==> src/rtl/cordic_batch_sequencer.sv <==
// Batch sequencer feeding an external CORDIC pipeline and collecting in-order results.
// Optional watchdog enabled by defining CORDIC_SEQ_TIMEOUT_EN.
module cordic_batch_sequencer #(
  parameter int CORDIC_DATA_WIDTH = 22,
  parameter int FLOAT_DATA_WIDTH  = 32,
  parameter int NUM_OPERANDS      = 4,
  parameter int TIMEOUT_CYCLES    = 64,
  localparam int CNT_W = $clog2(NUM_OPERANDS + 1)
) (
  input  logic                                      clk,
  input  logic                                      rst,
  input  logic                                      clk_en,
  input  logic                                      start,
  input  logic [CNT_W-1:0]                          num_ops,
  input  logic [NUM_OPERANDS*CORDIC_DATA_WIDTH-1:0] operands,
  output logic                                      busy,
  output logic                                      done,
  output logic                                      error,
  output logic [NUM_OPERANDS*CORDIC_DATA_WIDTH-1:0] results,
  output logic [NUM_OPERANDS*FLOAT_DATA_WIDTH-1:0]  squares,
  output logic [CORDIC_DATA_WIDTH-1:0]              pipe_target,
  output logic                                      pipe_start,
  input  logic [CORDIC_DATA_WIDTH-1:0]              pipe_result,
  input  logic [FLOAT_DATA_WIDTH-1:0]               pipe_squared,
  input  logic                                      pipe_valid
);
  localparam int CDW = CORDIC_DATA_WIDTH;
  localparam int FDW = FLOAT_DATA_WIDTH;

  typedef enum logic [1:0] {
    S_IDLE, S_ISSUE, S_DRAIN, S_DONE
  } state_e;

  state_e                  state_q, state_d;
  logic [CNT_W-1:0]        n_q, issue_q, ret_q, n_in;
  logic [NUM_OPERANDS*CDW-1:0] ops_q, res_q;
  logic [NUM_OPERANDS*FDW-1:0] sq_q;
  logic [CDW-1:0]          tgt_q;
  logic                    pstart_q, done_q;
  logic                    accept, issue_en, cap_en, timeout;

  assign n_in = (num_ops > CNT_W'(NUM_OPERANDS))
              ? CNT_W'(NUM_OPERANDS) : num_ops;

  always_comb begin
    state_d  = state_q;
    accept   = 1'b0;
    issue_en = 1'b0;
    cap_en   = (state_q == S_ISSUE || state_q == S_DRAIN)
             && pipe_valid && (ret_q < n_q);
    unique case (state_q)
      S_IDLE: begin
        if (start && clk_en) begin
          accept = 1'b1;
          if (n_in == '0)
            state_d = S_DONE;
          else if (n_in == CNT_W'(1))
            state_d = S_DRAIN;
          else
            state_d = S_ISSUE;
        end
      end
      S_ISSUE: begin
        if (clk_en) begin
          issue_en = 1'b1;
          if (issue_q == n_q - CNT_W'(1))
            state_d = S_DRAIN;
        end
      end
      S_DRAIN: begin
        if (ret_q == n_q || timeout)
          state_d = S_DONE;
      end
      S_DONE:  state_d = S_IDLE;
      default: state_d = S_IDLE;
    endcase
  end

  always_ff @(posedge clk or negedge rst) begin
    if (!rst) state_q <= S_IDLE;
    else      state_q <= state_d;
  end

  // Operand 0 leaves on the accepting edge so operand k reaches the pipe k+1 cycles later.
  always_ff @(posedge clk or negedge rst) begin
    if (!rst) begin
      n_q      <= '0;
      issue_q  <= '0;
      ret_q    <= '0;
      ops_q    <= '0;
      res_q    <= '0;
      sq_q     <= '0;
      tgt_q    <= '0;
      pstart_q <= 1'b0;
      done_q   <= 1'b0;
    end else begin
      done_q   <= (state_q == S_DONE);
      pstart_q <= 1'b0;
      if (accept) begin
        ops_q <= operands;
        n_q   <= n_in;
        ret_q <= '0;
        if (n_in != '0) begin
          pstart_q <= 1'b1;
          tgt_q    <= operands[CDW-1:0];
          issue_q  <= CNT_W'(1);
        end else begin
          issue_q  <= '0;
        end
      end
      if (issue_en) begin
        pstart_q <= 1'b1;
        tgt_q    <= ops_q[issue_q*CDW +: CDW];
        issue_q  <= issue_q + CNT_W'(1);
      end
      if (cap_en) begin
        res_q[ret_q*CDW +: CDW] <= pipe_result;
        sq_q[ret_q*FDW +: FDW]  <= pipe_squared;
        ret_q <= ret_q + CNT_W'(1);
      end
    end
  end

`ifdef CORDIC_SEQ_TIMEOUT_EN
  localparam int WD_W = $clog2(TIMEOUT_CYCLES + 1);
  logic [WD_W-1:0] wd_q;
  logic            error_q;

  assign timeout = (state_q == S_DRAIN) && !pipe_valid
                 && (ret_q != n_q)
                 && (wd_q == WD_W'(TIMEOUT_CYCLES - 1));

  always_ff @(posedge clk or negedge rst) begin
    if (!rst) begin
      wd_q    <= '0;
      error_q <= 1'b0;
    end else begin
      if (state_q != S_DRAIN || pipe_valid)
        wd_q <= '0;
      else if (!timeout)
        wd_q <= wd_q + WD_W'(1);
      if (accept)
        error_q <= 1'b0;
      else if (timeout)
        error_q <= 1'b1;
    end
  end

  assign error = error_q;
`else
  assign timeout = 1'b0;
  assign error   = 1'b0;
`endif

  assign busy        = (state_q != S_IDLE);
  assign done        = done_q;
  assign results     = res_q;
  assign squares     = sq_q;
  assign pipe_target = tgt_q;
  assign pipe_start  = pstart_q;

endmodule

==> config.mk <==
export PLATFORM = asap7
export DESIGN_NAME = cordic_batch_sequencer
export DESIGN_NICKNAME = d
export VERILOG_FILES = /design/src/rtl/cordic_batch_sequencer.sv
export SDC_FILE = /design/constraint.sdc
export NUM_CORES = 1
export LEC_CHECK = 0
export ABC_CLOCK_PERIOD_IN_PS = 440
export BUFFER_PORTS_ARGS = -buffer_cell BUFx2_ASAP7_75t_R
export CORE_ASPECT_RATIO = 1.4
export CORE_MARGIN = 1.5
export CORE_UTILIZATION = 45
export CORNER = BC
export CTS_CLUSTER_DIAMETER = 20
export DETAILED_ROUTE_END_ITERATION = 12
export PLACE_DENSITY = 0.68
export SYNTH_ARGS = -nofsm -noshare
export SYNTH_HDL_FRONTEND = slang
export SYNTH_SLANG_ARGS = --single-unit
==> constraint.sdc <==
# times in ps, capacitances in fF
create_clock -name clk -period 440 [get_ports clk]
set_input_delay 22 -clock clk [delete_from_list [all_inputs] [get_ports clk]]
set_output_delay 22 -clock clk [all_outputs]
set_load 1 [all_outputs]
==> results of run 1 <==
==> cells by family (layout without fill, tap and decap cells) <==
family | Yosys count | count (layout)
buffers and inverters | 451 | 1190
AOI/OAI and AO/OA | 593 | 593
DFF | 339 | 339
xor gates and xnor gates | 7 | 7
and+or+nand+nor | 405 | 405
other | 2 | 340
==> state kept, by name, indices dropped and copies added, names as in the netlist <==
| signal | count |
|---|---|
| pipe_start | 1 |
| pipe_target | 22 |
| ops_q | 88 |
| results | 88 |
| ret_q | 3 |
| state_q | 2 |
| issue_q | 3 |
| done | 1 |
| n_q | 3 |
| squares | 128 |
==> worst max-delay path, stage by stage, from the launching register on <==
cell and delay (ps):
DFFASRHQNx1 45, INVx2 36, NAND2x1 26, AO22x2 40, BUFx6f 39, AND3x1 33, BUFx2 14, AO21x1 10
==> path summary, 6_finish.rpt <==
| check | from | slack (ps) | end | cells past startpoint |
|---|---|---|---|---|
| worst max-delay path | ret_q[1]$_DFFE_PN0P_ | 121 | squares[98]$_DFFE_PN0P_ | 7 |
| worst min-delay path | operands[6] | 3 | ops_q[6]$_DFFE_PN0P_ | 5 |
| worst max register to register | ret_q[1]$_DFFE_PN0P_ | 121 | squares[98]$_DFFE_PN0P_ | 7 |
| worst min register to register | squares[51]$_DFFE_PN0P_ | 41 | squares[51]$_DFFE_PN0P_ | 1 |
| max in group asynchronous | rst | 334 | squares[123]$_DFFE_PN0P_ | 5 |
| min in group asynchronous | rst | 18 | results[36]$_DFFE_PN0P_ | 5 |
==> through the flow <==
step	cells	power, W
finish	3082	0.00638
global route	3082	0.00657
CTS	3078	0.00636
detailed placement	2608	0.00537
global placement	2608	0.00533
floorplan	2135	0.00477
==> where the power goes <==
part           leakage, nW  total, W  internal (W)  switching (W)
combinational          115   0.00346       0.00165        0.00181
sequential            38.0   0.00209       0.00185       0.000245
clock                 6.70  0.000826      0.000422       0.000404
==> area by class of cell <==
cell class / count / area, sq um / share of cell area, %
tie cells: 340 / 14.9 / 4.44
flip-flops and latches: 339 / 129 / 38.4
well taps: 208 / 6.07 / 1.81
inverters: 301 / 13.2 / 3.94
clock inverters: 3 / 0.496 / 0.148
repair buffers: 862 / 63.9 / 19.1
multi-input cells: 1005 / 101 / 30.3
clock buffers: 24 / 6.55 / 1.95
==> layer usage <==
layer / track usage [%] / routed length, microns / up-vias
M7: 0 / 0 / -
M6: 0 / 1 / 0
M5: 2.39 / 250 / 2
M4: 3.07 / 1080 / 203
M3: 25.6 / 3740 / 2074
M2: 27.9 / 2490 / 11917
M1: - / - / 7795
==> synth_stat cells, types with 49 or more instances <==
library cell / instances
AND2x2: 78
AND4x1: 94
BUFx2: 117
AO21x1: 263
OA211x2: 52
NOR2x1: 49
NAND2x1: 52
INVx1: 299
AND3x1: 85
OA21x2: 131
DFFASRHQNx1: 339
AO21x2: 62
==> impl_metrics.toml, run 1 <==
[yosys]
netlist_instances = 1797
yosys_warnings = 1
synth_xor_area_share_pct = 0.443
synth-seq-area-share_pct = 50.1
synth_cell_types = 43
ys_top_cells_by_area = "DFFASRHQNx1 50%, AO21x1 9.0%, OA21x2 5.2%"
synth-adder-area-share_pct = 0
yosys.area_share.simple_pct = 14.6
synth_area_sq_um = 257
synth_top_area_cell = "DFFASRHQNx1"
synth_comb_area_leader = "compound AO/OA/AOI/OAI gates"
synth_top_area_share_pct = 50.1
synthArstFlopShare_pct = 100
ys.flop_type = "DFFASRHQNx1"
ys_seq_elements = 339
syn_area_per_cell_sq_um = 0.143
synth_compound_area_share_pct = 24.5

[clock_network]
tritoncts = "built"
cts_root_buf = "BUFx8"
cts_resized = 0
clk_pin_slew_worst_paths_ps = 15
clock_path_buffers = 3
cts-hold-fix-buffers = 443
cts_max_level = 1
clkSinkCount = 339
postCtsSetupBuffers = 0
clock_latency_ps = 71
cts_made_buffers = 18

[status]
status = "finished, final reports clean"

[pwr]
p_leak_nw = 160
cellPowerDensity_nw_per_um2 = 19000
ir_drop_uv = 13100

[routing]
drtIter0Drc = 572
wl_microns = 7570
vias = 21991
viasPerCell = 7.14
wl_per_cell_microns = 2.45
ant_nets = 0
drc = 0
first_pass_iters = 4

[sta]
finClkSkew_ps = 7.19
hold_viol = 0
max_slew_margin_pct = 23.7
period_minus_slack_ps = 319
fin_crit_sh_pct = 72.5
worstMarginPinSlew_ps = 244
fin_setup_tns_ps = 0
slew_violations = 0
finalSetupViolCount = 0
finalWorstSetupSlack_ps = 121
max_freq_mhz = 3130
rsz0062_at_grt = "false"
whs_ps = 3.29

[finish]
final.fill_count = 2780
final_util_pct = 59.2
layout-drive-gt1-share_pct = 43.9
final_common_cell = "BUFx2"
synthToLayoutAreaGrowth_pct = 30.6
final_cell_mix = "836 x BUFx2, 339 x DFFASRHQNx1, 339 x TIEHIx1, 299 x INVx1, 263 x AO21x1"
antennaDiodeCount = 0
final_area_sq_um = 335
nets = 3017

[placement]
gp_congestion = 0.587
place_ws_ps = 147
dpl.hpwl_microns = 4990
dpl_cell_area_sq_um = 295
port_buffers = 390

[worst_hold_path]
hold_class = "in -> reg"

[die]
start_util_pct = 45.4
die_area_sq_um = 724
die_y_microns = 31.2
die_w_microns = 23.2
rows = 104
pin_count = 392
core_area_sq_um = 566

[global_routing]
grt_overflow = 0
grtUsageTotal_pct = 12.1
grt_max_degree = 139
grt_pass1_wl_microns = 11300
grt_pass1_vias = 19719

[critical_path]
end_kind = "flop"
cp-start-kind = "flop"
critical_path_required_ps = 491
cp.arrival_ps = 370
path_class = "reg -> reg"
worst-path-max-fanout = 112

[run]
cap_viol_max_count = 0
Note: power is estimated with default switching activity, not from simulation.
==> run 2, diff against run 1 <==
--- a/config.mk
+++ b/config.mk
@@ -5,7 +5,7 @@
 export SDC_FILE = /design/constraint.sdc
 export NUM_CORES = 1
 export LEC_CHECK = 0
-export ABC_CLOCK_PERIOD_IN_PS = 440
+export ABC_CLOCK_PERIOD_IN_PS = 260
 export BUFFER_PORTS_ARGS = -buffer_cell BUFx2_ASAP7_75t_R
 export CORE_ASPECT_RATIO = 1.4
 export CORE_MARGIN = 1.5
@@ -13,7 +13,7 @@
 export CORNER = BC
 export CTS_CLUSTER_DIAMETER = 20
 export DETAILED_ROUTE_END_ITERATION = 12
-export PLACE_DENSITY = 0.68
+export PLACE_DENSITY = 0.71
 export SYNTH_ARGS = -nofsm -noshare
 export SYNTH_HDL_FRONTEND = slang
 export SYNTH_SLANG_ARGS = --single-unit
==> constraint.sdc (replaced) <==
# times in ps, capacitances in fF
create_clock -name clk -period 260 [get_ports clk]
set_input_delay 13 -clock clk [delete_from_list [all_inputs] [get_ports clk]]
set_output_delay 13 -clock clk [all_outputs]
set_load 1 [all_outputs]
==> run 2 against run 1 <==
Via count increased by 4.9%; critical path depth decreased by 1; register-to-register slack got worse by 120 ps; highest routed layer is now M5.
==> impl_metrics.toml, run 2 (synthesized netlist as in run 1, its figures left out) <==
[status]
status = "finished, final reports clean"

[sta]
fin_setup_tns_ps = 0
period_minus_slack_ps = 254
finClkSkew_ps = 5.33
max_freq_mhz = 3930
finalSetupViolCount = 0
fin_crit_sh_pct = 97.7
rsz0062_at_grt = "false"
hold_viol = 0
slew_violations = 0
max_slew_margin_pct = 12.5
worstMarginPinSlew_ps = 280

[clock_network]
cts_max_level = 1
clk_pin_slew_worst_paths_ps = 22
clock_latency_ps = 68
cts_made_buffers = 18
tritoncts = "built"
clkSinkCount = 339
clock_path_buffers = 3
cts_root_buf = "BUFx8"

[critical_path]
reg2reg_to = "squares[38]$_DFFE_PN0P_"
cp-start-kind = "flop"
worst-path-max-fanout = 51
reg2reg_slack_ps = 6
r2r_cells = 6
r2r_start = "state_q[0]$_DFFE_PN0P_"
end_kind = "flop"
critical_path_required_ps = 312
cp.arrival_ps = 306
path_class = "reg -> reg"

[global_routing]
grt_max_degree = 62
grt_overflow = 0
grtUsageTotal_pct = 13.0
grt_pass1_wl_microns = 12000
grt_pass1_vias = 20647

[finish]
multi_input_area_sq_um = 102
final_common_cell = "BUFx2"
layout-drive-gt1-share_pct = 46.6
final.fill_count = 2613
synthToLayoutAreaGrowth_pct = 35.6
largest_reg_flops = 128
final_util_pct = 61.5
final_cell_mix = "927 x BUFx2, 339 x DFFASRHQNx1, 339 x TIEHIx1, 299 x INVx1, 263 x AO21x1"
ff_latch_area_sq_um = 129
nets = 3159
antennaDiodeCount = 0

[worst_hold_path]
hold_class = "in -> async"

[routing]
vias = 23069
ant_nets = 0
drc = 0
wl_per_cell_microns = 2.52
wl_microns = 8120
first_pass_iters = 4
viasPerCell = 7.15
drtIter0Drc = 636

[placement]
gp_congestion = 0.580
port_buffers = 390
dpl.hpwl_microns = 5270

[die]
die_y_microns = 31.2
die_w_microns = 23.2
pin_count = 392
core_area_sq_um = 566
rows = 104
start_util_pct = 45.4
die_area_sq_um = 724

[pwr]
cellPowerDensity_nw_per_um2 = 32100
ir_drop_uv = 10900
p_leak_nw = 172

[run]
cap_viol_max_count = 0
## run 2: cell count changes in the layout (fill, tap and decap cells not counted), sizes merged
cell	previous run	this run
BUF	886	1028
INV	303	306
## run 2: metrics by stage
| step | hold WS, ps | total power (W) | instances | setup WS, ps | cell area [sq um] |
|---|---|---|---|---|---|
| floorplan | -3.90 | 0.00807 | 2135 | 53.4 | 271 |
| global placement | 21.6 | 0.00919 | 2650 | 31.1 | 300 |
| detailed placement | 22.0 | 0.00924 | 2650 | 28.1 | 300 |
| CTS | 0.00132 | 0.0110 | 3216 | 5.33 | 347 |
| global route | 0.196 | 0.0115 | 3227 | 0.170 | 348 |
| finish | 2.18 | 0.0112 | 3227 | 5.87 | 348 |
## run 2: worst max path at each step
| stage | from | endpoint | slack (ps) | cells after the start |
|---|---|---|---|---|
| floorplan | ret_q[1]$_DFFE_PN0P_ | results[25]$_DFFE_PN0P_ | 53 | 8 |
| global placement | ret_q[0]$_DFFE_PN0P_ | results[48]$_DFFE_PN0P_ | 31 | 6 |
| detailed placement | ret_q[0]$_DFFE_PN0P_ | results[28]$_DFFE_PN0P_ | 28 | 6 |
| CTS | ret_q[0]$_DFFE_PN0P_ | squares[93]$_DFFE_PN0P_ | 5 | 9 |
| global route | ret_q[0]$_DFFE_PN0P_ | squares[93]$_DFFE_PN0P_ | 0.2 | 9 |
| finish | state_q[0]$_DFFE_PN0P_ | squares[38]$_DFFE_PN0P_ | 6 | 6 |
## run 2: cell type report
type	instances	share of cell area, %
timing repair buffer	1004	22.0
sequential	339	36.9
clock inverter	6	0.231
multi-input combinational	1005	29.2
tap	208	1.74
clock buffer	24	1.82
inverter	301	3.80
tie	340	4.27
## run 2: power by group
group	internal, W	switching (W)
clock network	0.000694	0.000700
registers	0.00312	0.000383
logic	0.00305	0.00322
total	0.00686	0.00430
## run 2: worst max-delay path, stage by stage (launching register included)
cell and delay [ps]:
DFFASRHQNx1 48, XOR2x1 18, AND2x2 19, OA21x2 42, BUFx24 33, AND4x1 31
AO21x2 13
## run 2: routing by layer
layer  vias to the layer above  track usage [%]  share of wire, %  wire, microns
M1                        8083                -                 -              -
M2                       12378             29.1                30           2460
M3                        2400             27.2                49           3980
M4                         208             4.63                17           1420
M5                           0             2.67               3.3            265
M6                           0                0                 0              0
M7                           -                0                 0              0
## run 2: what timing repair did
item / in CTS / in global routing
hold buffers: 536 / 0
setup endpoints to repair: 0 / 15
hold endpoints to repair: 419 / 0
setup buffers: 0 / 10
resized for setup: 0 / 6
==> run 3, diff against run 2 <==
==> constraint.sdc (replaced) <==
# times in ps, capacitances in fF
create_clock -name clk -period 260 [get_ports clk]
set_input_delay 52 -clock clk [delete_from_list [all_inputs] [get_ports clk]]
set_output_delay 52 -clock clk [all_outputs]
set_load 1 [all_outputs]
==> run 3 against run 2 <==
Final area is 9.6% lower; combinational power fell by 7.3%; register-to-register slack gained 6 ps; power decreased by 4.0%; final cell count fell by 14%; critical endpoint is now squares[0]$_DFFE_PN0P_; die area unchanged; clock skew up 2.6 ps.
==> impl_metrics.toml, run 3 (synthesized netlist as in run 1, its figures left out) <==
[sta]
whs_ps = 0.936
period_minus_slack_ps = 249
max_freq_mhz = 4020
finalSetupViolCount = 0
fin_crit_sh_pct = 95.6
hold_viol = 0
slew_violations = 0
max_slew_margin_pct = 55.6
fin_setup_tns_ps = 0
worstMarginPinSlew_ps = 142
rsz0062_at_grt = "false"
finalWorstSetupSlack_ps = 11.4
finClkSkew_ps = 7.92

[critical_path]
end_kind = "flop"
path_class = "reg -> reg"
cp.arrival_ps = 301
worst-path-max-fanout = 42
cp-start-kind = "flop"
critical_path_required_ps = 312

[routing]
vias = 20521
wl_microns = 7230
viasPerCell = 7.42
first_pass_iters = 4
wl_m2_microns = 2450
wl_per_cell_microns = 2.62
drtIter0Drc = 561
wl_m3_microns = 3340
ant_nets = 0
drc = 0
dr_wl_m4_microns = 1120

[finish]
synthToLayoutAreaGrowth_pct = 22.6
final_common_cell = "BUFx2"
final.fill_count = 2865
final_util_pct = 55.6
nets = 2695
layout-drive-gt1-share_pct = 36.9
largest_reg_flops = 128
final_cell_mix = "468 x BUFx2, 339 x DFFASRHQNx1, 339 x TIEHIx1, 299 x INVx1, 263 x AO21x1"
antennaDiodeCount = 0

[placement]
dpl.hpwl_microns = 5280
gp_congestion = 0.590
place_ws_ps = 15.5
port_buffers = 390

[clock_network]
clk_pin_slew_worst_paths_ps = 20
cts_max_level = 1
tritoncts = "built"
clock_path_buffers = 3
cts_made_buffers = 18
clock_latency_ps = 73
clkSinkCount = 339
cts_root_buf = "BUFx8"

[run]
cap_viol_max_count = 0

[global_routing]
grt_pass1_vias = 17818
grtUsageTotal_pct = 11.5
grt_overflow = 0
grt_max_degree = 77
grt_pass1_wl_microns = 10700

[status]
status = "finished, final reports clean"

[die]
die_y_microns = 31.2
die_w_microns = 23.2
die_area_sq_um = 724
start_util_pct = 45.4
core_area_sq_um = 566
rows = 104
pin_count = 392

[pwr]
ir_drop_uv = 10300
cellPowerDensity_nw_per_um2 = 34100
p_leak_nw = 150

[worst_hold_path]
hold_class = "in -> reg"
run 3: cell types whose count changed in the layout (fill, tap and decap cells not counted), moves of 2 or more:
cell / change
INVx3: +2
BUFx8: -3
BUFx6f: +3
BUFx12: +2
BUFx3: -7
BUFx2: -459
run 3: layout make-up:
type / instances / area, sq um / area share (%)
inverters: 301 / 13.2 / 4.20
multi-input cells: 1005 / 101 / 32.3
well taps: 208 / 6.07 / 1.93
tie cells: 340 / 14.9 / 4.73
flip-flops and latches: 339 / 129 / 40.9
clock buffers: 22 / 6.20 / 1.97
repair buffers: 540 / 42.9 / 13.6
clock inverters: 9 / 1.27 / 0.403
run 3: power breakdown:
| part | switching [W] | internal, W | total [W] |
|---|---|---|---|
| combinational | 0.00305 | 0.00275 | 0.00580 |
| clock | 0.000718 | 0.000697 | 0.00142 |
| sequential | 0.000379 | 0.00312 | 0.00350 |
| total | 0.00414 | 0.00657 | 0.0107 |
run 3: metal layers:
metal / vias up / part of all wire (%) / global-route usage [%]
M7: - / 0.19 / 0.193
M6: 2 / 0.055 / 0.00861
M5: 6 / 4.1 / 2.96
M4: 213 / 16 / 3.77
M3: 1922 / 46 / 22.5
M2: 11224 / 34 / 27.3
M1: 7154 / - / -
run 3: repair_timing:
item / 4_1_cts / 5_1_grt
endpoints found under the hold margin: 111 / 0
setup buffers: 0 / 3
hold buffers: 78 / 0
setup endpoints to repair: 0 / 13
gates resized for setup: 0 / 0
run 3: metrics by stage:
step | cells | power [W] | cell area, sq um
after detailed placement | 2652 | 0.00929 | 301
after global routing | 2764 | 0.0110 | 314
after CTS | 2761 | 0.0107 | 314
final | 2764 | 0.0107 | 314
after floorplan | 2135 | 0.00807 | 271
after global placement | 2652 | 0.00923 | 301
run 3: worst paths after layout:
path                                          from                      end  slack, ps  depth (start not counted)
setup reg to reg              ret_q[0]$_DFFE_PN0P_   squares[0]$_DFFE_PN0P_         11                          5
hold / removal                        operands[77]    ops_q[77]$_DFFE_PN0P_        0.9                          3
setup / recovery              ret_q[0]$_DFFE_PN0P_   squares[0]$_DFFE_PN0P_         11                          5
hold reg to reg            squares[51]$_DFFE_PN0P_  squares[51]$_DFFE_PN0P_         40                          1
max in group asynchronous                      rst    ops_q[14]$_DFFE_PN0P_        173                          4
min in group asynchronous                      rst  results[50]$_DFFE_PN0P_          8                          3
run 3: worst max-delay path, cell delays in order, from the launching register on:
cell	delay, ps
DFFASRHQNx1	61
BUFx3	34
AND3x1	34
BUFx3	37
AND4x1	28
AO21x2	13
